[src/rtl/xf100_gnrl_rr_arb_pkg.sv]
// Shared defaults for the round-robin arbiter. Uncomment the define below
// (ahead of the other arbiter files) to enable XF100_ARB_LOCK_EN burst locking.
// `define XF100_ARB_LOCK_EN

package xf100_gnrl_rr_arb_pkg;

  localparam int XF100_ARB_N_DEF  = 4;
  localparam int XF100_ARB_DW_DEF = 32;
  localparam int XF100_ARB_IW_DEF = 2;

endpackage

[src/rtl/xf100_dfflr.sv]
// General enable-load flop with asynchronous active-low reset to zero.

module xf100_dfflr #(
  parameter int DW = 1
) (
  input  logic          clk,
  input  logic          rst_n,
  input  logic          lden,
  input  logic [DW-1:0] dnxt,
  output logic [DW-1:0] qout
);

  logic [DW-1:0] q_reg;

  always_ff @(posedge clk or negedge rst_n) begin
    if (!rst_n) begin
      q_reg <= '0;
    end else if (lden) begin
      q_reg <= dnxt;
    end
  end

  assign qout = q_reg;

endmodule

[src/rtl/xf100_gnrl_rr_pick.sv]
// Combinational round-robin pick: first set req bit at or above the one-hot
// ptr position, wrapping, via a double-width masked priority search.

module xf100_gnrl_rr_pick #(
  parameter int N = 4
) (
  input  logic [N-1:0] req,
  input  logic [N-1:0] ptr,
  output logic [N-1:0] gnt
);

  logic [2*N-1:0] dreq;
  logic [2*N-1:0] dgnt;

  // Subtracting ptr clears the lowest set bit at or above ptr; the upper copy
  // supplies the wrap-around candidates.
  assign dreq = {req, req};
  assign dgnt = dreq & ~(dreq - {{N{1'b0}}, ptr});
  assign gnt  = dgnt[N-1:0] | dgnt[2*N-1:N];

endmodule

[src/rtl/xf100_gnrl_rr_arb.sv]
// N-way round-robin arbiter with zero-latency valid/ready grant and grant hold
// while stalled. Optional burst locking under XF100_ARB_LOCK_EN.

module xf100_gnrl_rr_arb
  import xf100_gnrl_rr_arb_pkg::*;
#(
  parameter int N  = XF100_ARB_N_DEF,
  parameter int DW = XF100_ARB_DW_DEF,
  parameter int IW = XF100_ARB_IW_DEF
) (
  input  logic            clk,
  input  logic            rst_n,
  input  logic [N-1:0]    i_valid,
  output logic [N-1:0]    i_ready,
  input  logic [N*DW-1:0] i_dat,
`ifdef XF100_ARB_LOCK_EN
  input  logic [N-1:0]    i_lock,
`endif
  output logic            o_valid,
  input  logic            o_ready,
  output logic [DW-1:0]   o_dat,
  output logic [IW-1:0]   o_id
);

  logic [N-1:0] ptr;
  logic [N-1:0] ptr_raw;
  logic [N-1:0] ptr_nxt;
  logic         ptr_ld;
  logic         busy;
  logic         busy_nxt;
  logic         busy_ld;
  logic [N-1:0] gnt_q;
  logic         gnt_q_ld;
  logic [N-1:0] pick_gnt;
  logic [N-1:0] gnt;
  logic [N-1:0] win;
  logic         hold_vld;
  logic         hs;
  logic         stall;
  logic         lock_hit;

  // ptr is stored with bit 0 inverted so the zero-reset flop yields one-hot 1.
  assign ptr = ptr_raw ^ {{(N-1){1'b0}}, 1'b1};

  xf100_gnrl_rr_pick #(.N(N)) u_pick (
    .req (i_valid),
    .ptr (ptr),
    .gnt (pick_gnt)
  );

  assign gnt      = busy ? gnt_q : pick_gnt;
  assign win      = gnt & i_valid;
  assign o_valid  = |win;
  assign i_ready  = gnt & {N{o_ready}};
  assign hs       = o_valid & o_ready;
  assign stall    = o_valid & ~o_ready;
  assign hold_vld = |(gnt_q & i_valid);

`ifdef XF100_ARB_LOCK_EN
  assign lock_hit = |(gnt & i_lock);
`else
  assign lock_hit = 1'b0;
`endif

  always_comb begin
    o_dat = '0;
    o_id  = '0;
    for (int i = 0; i < N; i++) begin
      if (win[i]) begin
        o_dat = o_dat | i_dat[i*DW +: DW];
        o_id  = o_id | IW'(i);
      end
    end
  end

  always_comb begin
    busy_ld  = 1'b0;
    busy_nxt = busy;
    if (hs) begin
      busy_ld  = 1'b1;
      busy_nxt = lock_hit;
    end else if (stall) begin
      busy_ld  = 1'b1;
      busy_nxt = 1'b1;
    end else if (busy && !hold_vld) begin
      busy_ld  = 1'b1;
      busy_nxt = 1'b0;
    end
  end

  assign gnt_q_ld = stall | (hs & lock_hit);
  assign ptr_ld   = hs & ~lock_hit;
  assign ptr_nxt  = {gnt[N-2:0], gnt[N-1]};

  xf100_dfflr #(.DW(N)) u_ptr (
    .clk   (clk),
    .rst_n (rst_n),
    .lden  (ptr_ld),
    .dnxt  (ptr_nxt ^ {{(N-1){1'b0}}, 1'b1}),
    .qout  (ptr_raw)
  );

  xf100_dfflr #(.DW(1)) u_busy (
    .clk   (clk),
    .rst_n (rst_n),
    .lden  (busy_ld),
    .dnxt  (busy_nxt),
    .qout  (busy)
  );

  xf100_dfflr #(.DW(N)) u_gnt_q (
    .clk   (clk),
    .rst_n (rst_n),
    .lden  (gnt_q_ld),
    .dnxt  (gnt),
    .qout  (gnt_q)
  );

endmodule

[config.mk]
export PLATFORM = ihp-sg13g2
export DESIGN_NAME = xf100_gnrl_rr_arb
export DESIGN_NICKNAME = d
export VERILOG_FILES = /design/src/rtl/xf100_gnrl_rr_arb_pkg.sv /design/src/rtl/xf100_dfflr.sv /design/src/rtl/xf100_gnrl_rr_pick.sv /design/src/rtl/xf100_gnrl_rr_arb.sv
export SDC_FILE = /design/constraint.sdc
export NUM_CORES = 1
export LEC_CHECK = 0
export BUFFER_PORTS_ARGS = -buffer_cell sg13g2_buf_2
export CORE_MARGIN = 30
export CORE_UTILIZATION = 42
export DETAILED_ROUTE_END_ITERATION = 16
export PLACE_DENSITY_LB_ADDON = 0.12
export SYNTH_ARGS = -nofsm -noshare
export SYNTH_HDL_FRONTEND = slang
export SYNTH_SLANG_ARGS = --single-unit
[constraint.sdc]
create_clock -name clk -period 4.9 [get_ports clk]
set_input_delay 0.98 -clock clk [delete_from_list [all_inputs] [get_ports clk]]
set_output_delay 0.98 -clock clk [all_outputs]
set_load 0.05 [all_outputs]
Yosys cells after proc, flatten, opt, wreduce, memory -nomap -nowiden
Index checks and enable logic that the tools add are counted.
{ "op_classes": {"bitwise_logic": 14, "n_addsub": 1, "n_reduce_logical": 6, "muxes": 14} }
{ "ops": {"columns": ["operator", "count"], "rows": [
  ["$mux 32", 4],
  ["$or 32x32->32", 3],
  ["$and 4x4->4", 3],
  ["$and 8x8->8", 1],
  ["$not 8->8", 1],
  ["$reduce_or 4->1", 2],
  ["$sub 8x4->8", 1],
  ["$mux 1", 7],
  ["$mux 2", 2],
  ["$mux 4", 1],
  ["$or 4x4->4", 1],
  ["$not 1->1", 3],
  ["$reduce_bool 3->1", 1],
  ["$and 1x1->1", 2],
  ["$reduce_and 2->1", 1],
  ["$logic_and 1x1->1", 1],
  ["$logic_not 1->1", 1]
]} }
{ "word_totals": {"ff_bits": 9, "wordCells": 38, "input_bits": 135} }

Depth between registers and ports, before layout
Gate-level depths: netlist (run 1).
{ "logic_depth": {"ltp_word": 14, "ltp_mapped": 10, "mapped_depth_nobuf": 7} }

Hierarchy
From an unflattened synthesis (run 1), not the netlist that was laid out.
{ "unflattened": {"hier_cells": 286, "area_unflattened_um2": 3136.9} }
{ "by_module_without_submodules": {"columns": ["module", "n_inst", "cells_each", "area_each_um2"], "rows": [
  ["xf100_gnrl_rr_arb", 1, 216, 2046.5],
  ["xf100_dfflr at u_gnt_q ...", 2, 8, 268.5],
  ["xf100_gnrl_rr_pick", 1, 52, 486.2],
  ["xf100_dfflr at u_busy", 1, 2, 67.1]
]} }

Worst setup path before layout (run 1)
OpenSTA, ideal clock, no wires.
{ "synth_timing": {"kind": "input -> output", "start": "in i_valid[0]", "end": "out o_dat[10]", "t_required_ps": 3920, "t_arrival_ps": 2264, "path_buffers": 2, "setup_slack_ps": 1656, "cell_stages": 9, "path_cell_list": "buf_8 > o21ai_1 > a221oi_1 > o21ai_1 > a21oi_1 > a21oi_1 > buf_1 > a221oi_1 > o21ai_1"} }
{ "synth_via": {"elab_chain_cells": 13} }
{ "synth_rtl": {"columns": ["item", "line_no", "source"], "rows": [
  ["from (decl)", "xf100_gnrl_rr_arb.sv:13", "input logic [N-1:0] i_valid,"],
  ["$sub 8x4->8", "xf100_gnrl_rr_pick.sv:18", "assign dgnt = dreq & ~(dreq - {{N{1'b0}}, ptr});"],
  ["$not 8->8", "xf100_gnrl_rr_pick.sv:18", null],
  ["$and 8x8->8", "xf100_gnrl_rr_pick.sv:18", null],
  ["$or 4x4->4", "xf100_gnrl_rr_pick.sv:19", "assign gnt = dgnt[N-1:0] | dgnt[2*N-1:N];"],
  ["$mux 4", "xf100_gnrl_rr_arb.sv:51", "assign gnt = busy ? gnt_q : pick_gnt;"],
  ["$and 4x4->4 *", "xf100_gnrl_rr_arb.sv:52", "assign win = gnt & i_valid;"],
  ["$mux 32", "xf100_gnrl_rr_arb.sv:69", "if (win[i]) begin"],
  ["$or 32x32->32", "xf100_gnrl_rr_arb.sv:70", "o_dat = o_dat | i_dat[i*DW +: DW];"],
  ["$mux 32", "xf100_gnrl_rr_arb.sv:69", null],
  ["$or 32x32->32", "xf100_gnrl_rr_arb.sv:70", null],
  ["$mux 32", "xf100_gnrl_rr_arb.sv:69", null],
  ["$or 32x32->32", "xf100_gnrl_rr_arb.sv:70", null],
  ["$mux 32 *", "xf100_gnrl_rr_arb.sv:69", null],
  ["to (decl)", "xf100_gnrl_rr_arb.sv:21", "output logic [DW-1:0] o_dat,"]
]} }
Every way passes the cells marked *; elsewhere a longest branch is shown, timed or not.

Final worst setup path (run 1)
{ "layout_timing": {"start": "in i_valid[0]", "end": "out o_dat[25]"} }
Same word-level chain as after synthesis.

==> results.json, run 1 <==
{
  "cts_tree": "built",
  "grt-ovfl-total": 0,
  "use_metal2": 0.201,
  "num_rows": 21,
  "critical-path-top-delay-family": "compound AO/OA/AOI/OAI gates",
  "grtUsageTotal": 0.0847,
  "worst_slew_pin_slew_ns": 0.507,
  "final_max_slew_viol_count": 0,
  "wire_per_inst_um": 30.7,
  "cts-root-buf": "buf_4",
  "tns_ns": 0,
  "dr.pass1.iters": 4,
  "netlist_area_um2": 2720,
  "power.density_nw_per_um2": 220,
  "routed_wl_mm": 13.2,
  "fin_crit_sh": 0.748,
  "cts_max_path_buffers": 2,
  "crit_path_start_kind": "input port",
  "port-buffer-count": 173,
  "cp_num_buf_inv": 5,
  "taps": 0,
  "crit_path_top_delay_cell": "buf_1",
  "cts_hold_buf": 0,
  "timing.final.crit_period_ns": 3.66,
  "dpl_worst_slack_ns": 1.24,
  "syn_inst": 248,
  "timing.rr.start": "u_ptr.qout[0]",
  "drive_above_1_share": 0.417,
  "gr-max-usage-layer": "Metal2",
  "worst_slack_ns": 1.24,
  "antenna_found_initial": 0,
  "fin_util": 0.683,
  "p_leak_nw": 154,
  "synth_top_cell_area_share": 0.197,
  "maxSlewHeadroom": 0.798,
  "drv_cap": 0,
  "synth.area.mux_share": 0.0333,
  "worstHoldStart": "u_gnt_q.qout[2]",
  "path_clk_slew_ns": 0.04,
  "clk_latency_ns": 0.17,
  "io_pins": 174,
  "syn_avg_cell_area_um2": 11.0,
  "cp-end-kind": "primary output",
  "setup_viol": 0,
  "fin_hold_ws_ns": 0.329,
  "nNetsFinal": 565,
  "clock.fmax_mhz": 273,
  "cts-buffers-inserted": 3,
  "synth-compound-area-share": 0.399,
  "fillCellCount": 350,
  "num_vias": 2478,
  "drv_fanout": 0,
  "syn-num-nets": 383,
  "peakVddDrop_mv": 2.78,
  "synth_comb_area_leader": "compound AO/OA/AOI/OAI gates",
  "hp-class": "register to register",
  "start_util": 0.428,
  "ys_warn_count": 1,
  "worst-path-max-fanout": 8,
  "post_cts_resized": 0,
  "htree_levels": 1,
  "critPathMaxStageDelay_ns": 0.19,
  "startpoint": "i_valid[0]",
  "fp.dieArea_um2": 19700,
  "synth_area_leaders": "a221oi_1, dfrbpq_1, o21ai_1",
  "worstSetupPathType": "input port to primary output",
  "syn2layout_area_growth_pct": 59.7,
  "outcome": "complete, no violations",
  "ys_ff_latch": 9,
  "ys_types": 25,
  "use_metal3": 0.141,
  "gp_congestion": 0.649,
  "grt_start_max_net_pins": 9,
  "crit_required_ns": 3.92,
  "grt_pass1_vias": 2451,
  "metal4_usage": 0.00371,
  "postCtsSetupRepairBufs": 0,
  "diodes": 0,
  "die_width_um": 141,
  "cp.arrival_ns": 2.68,
  "crit_chain": "buf_2 -> o21ai_1 -> a221oi_1 -> o21ai_1 -> a21oi_1 -> a21oi_1 -> buf_1 -> buf_1 -> buf_1 -> a221oi_1 -> o21ai_1 -> buf_2",
  "seq_area_frac_synth": 0.162,
  "synthSimpleGateAreaFrac": 0.265,
  "hpwl_mm": 12.0,
  "cts_sinks": 9,
  "rsz0062_at_grt": "false",
  "finClkSkew_ns": 0.00104,
  "die_y_um": 141,
  "synth_top_area_cell": "a221oi_1",
  "finalHoldViolCount": 0,
  "core_um2": 6360,
  "viasPerCell": 5.78,
  "drtAntennaViolNets": 0,
  "drc": 0,
  "grt_pass1_wl_mm": 18.1,
  "drt_iter0_markers": 212,
  "synth-xor-area-share": 0.00533
}
-- path summary, 6_finish.rpt --
kind / slack, ns / cells after the start / to
max: 1.24 / 12 / o_dat[25]
min: 0.33 / 1 / u_gnt_q.qout[2]
max reg2reg: 2.98 / 7 / u_gnt_q.qout[3]
min reg2reg: 0.33 / 1 / u_gnt_q.qout[2]
max in group asynchronous: 3.64 / 2 / u_ptr.qout[2]
min in group asynchronous: 0.97 / 1 / u_gnt_q.qout[2]
-- final cells by class --
cell class	count	area, um^2	area share
inverter	40	218	0.0501
clock buffer	3	43.5	0.0100
sequential	9	441	0.101
clock inverter	1	5.44	0.00125
timing repair buffer	195	1730	0.398
multi-input combinational	181	1910	0.439
-- power breakdown --
part,switching (W),total (W),internal [W]
combinational,0.000527,0.000765,0.000237
sequential,0.0000183,0.000152,0.000133
clock,0.0000165,0.0000396,0.0000230
total,0.000562,0.000956,0.000394
-- kinds of logic after synthesis --
group,after synthesis
buf+inv,58
flops,9
mux,5
xor+xnor,1
compound gates,95
simple gates,80
-- placed cells by master, fill, tap and decap left out --
cell	count
a21o_1	2
nand4_1	1
nor2b_2	1
inv_1	41
or3_1	1
dfrbpq_1	9
nor4_1	6
nor2_1	5
a21oi_1	7
or2_1	2
o21ai_1	45
a22oi_1	2
nand2b_1	5
a221oi_1	37
mux2_1	5
buf_1	22
nor3_1	8
xnor2_1	1
nand3_1	3
and2_1	35
nor2b_1	4
buf_4	3
buf_2	173
a21oi_2	2
nand2_1	9
-- per-stage QoR --
| stage | cell area (um^2) | power, W | std cells |
|---|---|---|---|
| global route | 4350 | 0.00101 | 429 |
| CTS | 4350 | 0.000958 | 429 |
| detailed placement | 4300 | 0.000916 | 425 |
| floorplan | 2720 | 0.000680 | 248 |
| global placement | 4300 | 0.000914 | 425 |
| finish | 4350 | 0.000956 | 429 |
-- synth_stat cells --
cell type and instances:
dfrbpq_1 9, nor2_1 5, xnor2_1 1, or2_1 2, nor2b_2 1, nand3_1 3
a21oi_2 2, and2_1 35, buf_8 1, inv_1 40, a21o_1 2, buf_1 14
a221oi_1 37, or3_1 1, nor2b_1 4, nor4_1 6, buf_2 3, nand2_1 9
a22oi_1 2, o21ai_1 45, nor3_1 8, nand2b_1 5, mux2_1 5, a21oi_1 7
nand4_1 1
-- layer usage --
metal | up-vias | routed length (um)
Metal1 | 1260 | -
Metal2 | 1136 | 6400
Metal3 | 82 | 6200
Metal4 | 0 | 584
Metal5 | - | 0
-- state kept, by name, summed over array words and instances (netlist names) --
register      cells
u_busy.qout       1
u_gnt_q.qout      4
u_ptr.qout        4
Note: power is estimated with default switching activity, not from simulation.
==> run 2, diff against run 1 <==
--- a/config.mk
+++ b/config.mk
@@ -7,7 +7,7 @@
 export LEC_CHECK = 0
 export BUFFER_PORTS_ARGS = -buffer_cell sg13g2_buf_2
 export CORE_MARGIN = 30
-export CORE_UTILIZATION = 42
+export CORE_UTILIZATION = 36
 export DETAILED_ROUTE_END_ITERATION = 16
 export PLACE_DENSITY_LB_ADDON = 0.12
 export SYNTH_ARGS = -nofsm -noshare
==> constraint.sdc (replaced) <==
create_clock -name clk -period 3.2 [get_ports clk]
set_input_delay 0.64 -clock clk [delete_from_list [all_inputs] [get_ports clk]]
set_output_delay 0.64 -clock clk [all_outputs]
set_load 0.05 [all_outputs]
==> results.json, run 2 (same netlist as run 1, synthesis figures left out) <==
{
  "cp.arrival_ns": 2.23,
  "cts-root-buf": "buf_4",
  "crit_path_start_kind": "input port",
  "p_leak_nw": 200,
  "diodes": 0,
  "final_max_slew_viol_count": 0,
  "die_width_um": 147,
  "die_y_um": 147,
  "power.density_nw_per_um2": 337,
  "port-buffer-count": 173,
  "io_pins": 174,
  "finClkSkew_ns": 0.000412,
  "instances_no_fill": 436,
  "drt_iter0_markers": 199,
  "cp-end-kind": "primary output",
  "drc": 0,
  "cts-buffers-inserted": 3,
  "routed_wl_mm": 13.3,
  "setup_viol": 0,
  "dr.pass1.iters": 4,
  "drive_above_1_share": 0.415,
  "dpl-instance-area_um2": 4350,
  "path_clk_slew_ns": 0.04,
  "reg2reg_slack_ns": 1.40,
  "worst-path-max-fanout": 7,
  "peakVddDrop_mv": 3.70,
  "clock.fmax_mhz": 349,
  "drtAntennaViolNets": 0,
  "grt_pass1_vias": 2390,
  "syn2layout_area_growth_pct": 61.7,
  "maxSlewHeadroom": 0.905,
  "post_cts_resized": 0,
  "crit_required_ns": 2.56,
  "finalHoldViolCount": 0,
  "cts_max_path_buffers": 2,
  "outcome": "complete, no violations",
  "core_um2": 7190,
  "fp.dieArea_um2": 21600,
  "clk_latency_ns": 0.16,
  "taps": 0,
  "rsz0062_at_grt": "false",
  "worstSetupPathType": "input port to primary output",
  "hpwl_mm": 12.2,
  "timing.final.crit_period_ns": 2.87,
  "fillCellCount": 430,
  "drv_fanout": 0,
  "antenna_found_initial": 0,
  "dp.cells": 432,
  "viasPerCell": 5.46,
  "r2r-end": "u_gnt_q.qout[3]",
  "worstHoldPathCells": 1,
  "num_vias": 2382,
  "num_rows": 22,
  "drv_cap": 0,
  "grtUsageTotal": 0.0775,
  "final_area_um2": 4400,
  "worst_slew_pin_slew_ns": 0.238,
  "final_common_cell": "buf_2",
  "htree_levels": 1,
  "rr_worst_depth": 9,
  "postCtsSetupRepairBufs": 0,
  "wire_per_inst_um": 30.5,
  "worstHoldStart": "u_gnt_q.qout[2]",
  "tns_ns": 0,
  "grt_pass1_wl_mm": 18.2,
  "grt_start_max_net_pins": 9,
  "holdPathEnd": "u_gnt_q.qout[2]",
  "final_cell_mix": "buf_2, o21ai_1, inv_1, a221oi_1, and2_1",
  "cts_hold_buf": 0,
  "start_util": 0.379,
  "cts_sinks": 9,
  "hp-class": "register to register",
  "grt-ovfl-total": 0,
  "cts_tree": "built",
  "fin_crit_sh": 0.896,
  "gp_congestion": 0.656,
  "timing.rr.start": "u_ptr.qout[0]",
  "nNetsFinal": 572
}
## run 2: cell count changes in the layout (fill, tap and decap cells not counted), sizes merged
cell and change:
buf +7
## run 2: metal layers
| metal | part of all wire | global-route usage | routed length, um | vias to the layer above |
|---|---|---|---|---|
| Metal1 | - | - | - | 1275 |
| Metal3 | 0.49 | 0.137 | 6590 | 37 |
| Metal5 | 0 | 0 | 0 | - |
| Metal2 | 0.49 | 0.177 | 6590 | 1070 |
| Metal4 | 0.010 | 0 | 139 | 0 |
## run 2: worst max-delay path by stage
stage	to	startpoint	depth (start not counted)	slack, ns
2_1_floorplan	o_dat[10]	i_valid[0]	9	0.64
3_3_place_gp	o_dat[2]	i_valid[0]	12	0.40
3_5_place_dp	o_dat[23]	i_valid[0]	12	0.34
4_1_cts	o_dat[26]	i_valid[0]	12	0.33
5_1_grt	o_dat[26]	i_valid[0]	12	0.15
6_report	o_dat[26]	i_valid[0]	12	0.33
## run 2: metrics by stage
step | hold WS, ns | worst slack [ns] | total power, W | utilization
floorplan | 0.281 | 0.636 | 0.00104 | -
global placement | 0.313 | 0.397 | 0.00142 | 0.606
detailed placement | 0.314 | 0.342 | 0.00142 | 0.606
CTS | 0.324 | 0.331 | 0.00148 | 0.613
global route | 0.340 | 0.153 | 0.00156 | 0.613
finish | 0.326 | 0.334 | 0.00148 | 0.613
## run 2: final cells by class
class / count / area [um^2] / share of cell area
flip-flops and latches: 9 / 441 / 0.100
multi-input cells: 181 / 1910 / 0.434
inverters: 40 / 218 / 0.0495
clock buffers: 3 / 43.5 / 0.00989
clock inverters: 1 / 5.44 / 0.00124
repair buffers: 202 / 1780 / 0.405
## run 2: critical path, stage by stage
cell      delay (ns)
buf_2           0.09
buf_1           0.13
nor3_1          0.16
a21o_1          0.16
a221oi_1        0.09
a21oi_1         0.24
buf_1           0.18
buf_1           0.15
and2_1          0.11
a221oi_1        0.04
o21ai_1         0.06
buf_2           0.18
## run 2: power by group
part | total, W | switching [W] | internal [W]
sequential | 0.000232 | 0.0000276 | 0.000204
combinational | 0.00119 | 0.000818 | 0.000375
clock | 0.0000592 | 0.0000238 | 0.0000352
==> run 3, diff against run 2 <==
--- a/config.mk
+++ b/config.mk
@@ -8,7 +8,9 @@
 export BUFFER_PORTS_ARGS = -buffer_cell sg13g2_buf_2
 export CORE_MARGIN = 30
 export CORE_UTILIZATION = 36
+export CTS_CLUSTER_DIAMETER = 200
 export DETAILED_ROUTE_END_ITERATION = 16
+export GPL_TIMING_DRIVEN = 0
 export PLACE_DENSITY_LB_ADDON = 0.12
 export SYNTH_ARGS = -nofsm -noshare
 export SYNTH_HDL_FRONTEND = slang
==> results.json, run 3 (same netlist as run 1, synthesis figures left out) <==
{
  "clock.fmax_mhz": 330,
  "cts_sinks": 9,
  "pwr-share-seq": 0.152,
  "start_util": 0.379,
  "cts_hold_buf": 0,
  "nNetsFinal": 576,
  "drt-metal2-wl_mm": 6.80,
  "crit_chain": "buf_2 -> buf_2 -> buf_1 -> nor2b_1 -> nor4_1 -> nor3_1 -> o21ai_1 -> and2_1 -> buf_1 -> buf_1 -> buf_1 -> a221oi_1 -> o21ai_1 -> buf_2",
  "drtAntennaViolNets": 0,
  "worstHoldStart": "u_gnt_q.qout[0]",
  "peakVddDrop_mv": 2.58,
  "die_width_um": 147,
  "dpl_worst_slack_ns": 0.178,
  "grt-ovfl-total": 0,
  "syn2layout_area_growth_pct": 63.5,
  "num_vias": 2472,
  "htree_levels": 1,
  "clk_latency_ns": 0.17,
  "final_cell_mix": "buf_2, o21ai_1, inv_1, a221oi_1, and2_1",
  "p_leak_nw": 195,
  "rsz0062_at_grt": "false",
  "fp.dieArea_um2": 21600,
  "switching_share": 0.587,
  "viasPerCell": 5.62,
  "worstSetupPathType": "input port to primary output",
  "drv_fanout": 0,
  "drv_cap": 0,
  "die_y_um": 147,
  "routed_wl_mm": 13.9,
  "dr_wl_metal4_um": 178,
  "finalHoldViolCount": 0,
  "final_max_slew_viol_count": 0,
  "cts_max_path_buffers": 2,
  "crit_path_start_kind": "input port",
  "core_um2": 7190,
  "worst_slew_pin_slew_ns": 0.292,
  "io_pins": 174,
  "reg2reg_slack_ns": 1.44,
  "drc": 0,
  "drive_above_1_share": 0.418,
  "power.internal_w": 0.000622,
  "critPathMaxStageDelay_ns": 0.18,
  "drt_iter0_markers": 177,
  "cp_common_cell": "buf_1",
  "rr_worst_depth": 10,
  "switchingPower_w": 0.000886,
  "cts_tree": "built",
  "crit_path_top_delay_cell": "nor4_1",
  "num_rows": 22,
  "hpwl_mm": 12.5,
  "antenna_found_initial": 0,
  "final_common_cell": "buf_2",
  "timing.rr.start": "u_busy.qout",
  "path_clk_slew_ns": 0.04,
  "worst_slack_ns": 0.171,
  "holdPathEnd": "u_gnt_q.qout[0]",
  "gp_congestion": 0.661,
  "worstHoldPathCells": 2,
  "diodes": 0,
  "hp-class": "register to register",
  "grt_start_max_net_pins": 9,
  "wire_per_inst_um": 31.5,
  "crit_required_ns": 2.56,
  "cp.arrival_ns": 2.39,
  "cp-end-kind": "primary output",
  "combPwrFrac": 0.808,
  "cts-buffers-inserted": 3,
  "grt_pass1_wl_mm": 19.1,
  "r2r-end": "u_gnt_q.qout[2]",
  "outcome": "complete, no violations",
  "grt_pass1_vias": 2444,
  "port-buffer-count": 172,
  "maxSlewHeadroom": 0.883,
  "power.density_nw_per_um2": 339,
  "timing.final.crit_period_ns": 3.03,
  "worst-path-max-fanout": 8,
  "grtUsageTotal": 0.0812,
  "taps": 0,
  "fin_util": 0.619,
  "wl_metal3_mm": 6.87,
  "cts-root-buf": "buf_4",
  "fin_crit_sh": 0.946,
  "setup_viol": 0,
  "dr.pass1.iters": 4,
  "pwr-share-clk": 0.040,
  "finClkSkew_ns": 0.00108,
  "tns_ns": 0
}
[run 3: cell types whose count changed in the layout (fill, tap and decap cells not counted), sizes merged]
cell / change
buf: +4
[run 3: metrics by stage]
step | instances | power [W] | area, um^2 | hold WS, ns
3_5_place_dp | 436 | 0.00144 | 4400 | 0.302
6_report | 440 | 0.00151 | 4450 | 0.311
3_3_place_gp | 420 | 0.00140 | 4280 | 0.297
4_1_cts | 440 | 0.00150 | 4450 | 0.312
5_1_grt | 440 | 0.00159 | 4450 | 0.338
2_1_floorplan | 248 | 0.00104 | 2720 | 0.281
[run 3: layer usage]
| metal | share of wire | GRT usage | vias to the layer above |
|---|---|---|---|
| Metal3 | 0.50 | 0.143 | 38 |
| Metal1 | - | - | 1287 |
| Metal5 | 0 | 0 | - |
| Metal2 | 0.49 | 0.186 | 1147 |
| Metal4 | 0.013 | 0 | 0 |
[run 3: how the worst max path moves through the flow]
stage | from | to | slack, ns | cells past startpoint
2_1_floorplan | i_valid[0] | o_dat[10] | 0.64 | 9
3_3_place_gp | i_valid[1] | o_dat[16] | 0.37 | 12
3_5_place_dp | i_valid[1] | o_dat[16] | 0.18 | 14
4_1_cts | i_valid[1] | o_dat[16] | 0.17 | 14
5_1_grt | i_valid[1] | o_dat[26] | 0.001 | 14
6_report | i_valid[1] | o_dat[28] | 0.17 | 14
[run 3: power groups by stage]
stage	combinational (W)	clock [W]	sequential (W)
detailed placement	0.00121	0	0.000231
finish	0.00122	0.0000603	0.000230
global route	0.00129	0.0000658	0.000233
global placement	0.00117	0	0.000231
CTS	0.00121	0.0000619	0.000229
floorplan	0.000818	0	0.000223
[run 3: critical path: cells and delay by family]
family / cells / cell delay (ns)
compound gates: 3 / 0.33
buf+inv: 7 / 0.91
simple gates: 4 / 0.51
[run 3: layout make-up]
type / instances / area [um^2]
Buffer: 18 / 152
Clock buffer: 3 / 43.5
Clock inverter: 1 / 5.44
Fill cell: 438 / 2730
Inverter: 40 / 218
Multi-Input combinational cell: 181 / 1910
Sequential cell: 9 / 441
Timing Repair Buffer: 188 / 1680
[run 3: what timing repair did]
action / CTS / global route
setup buffers: 0 / 0
endpoints found under the setup margin: 0 / 16
hold endpoints to repair: 0 / 0
resized for setup: 0 / 2
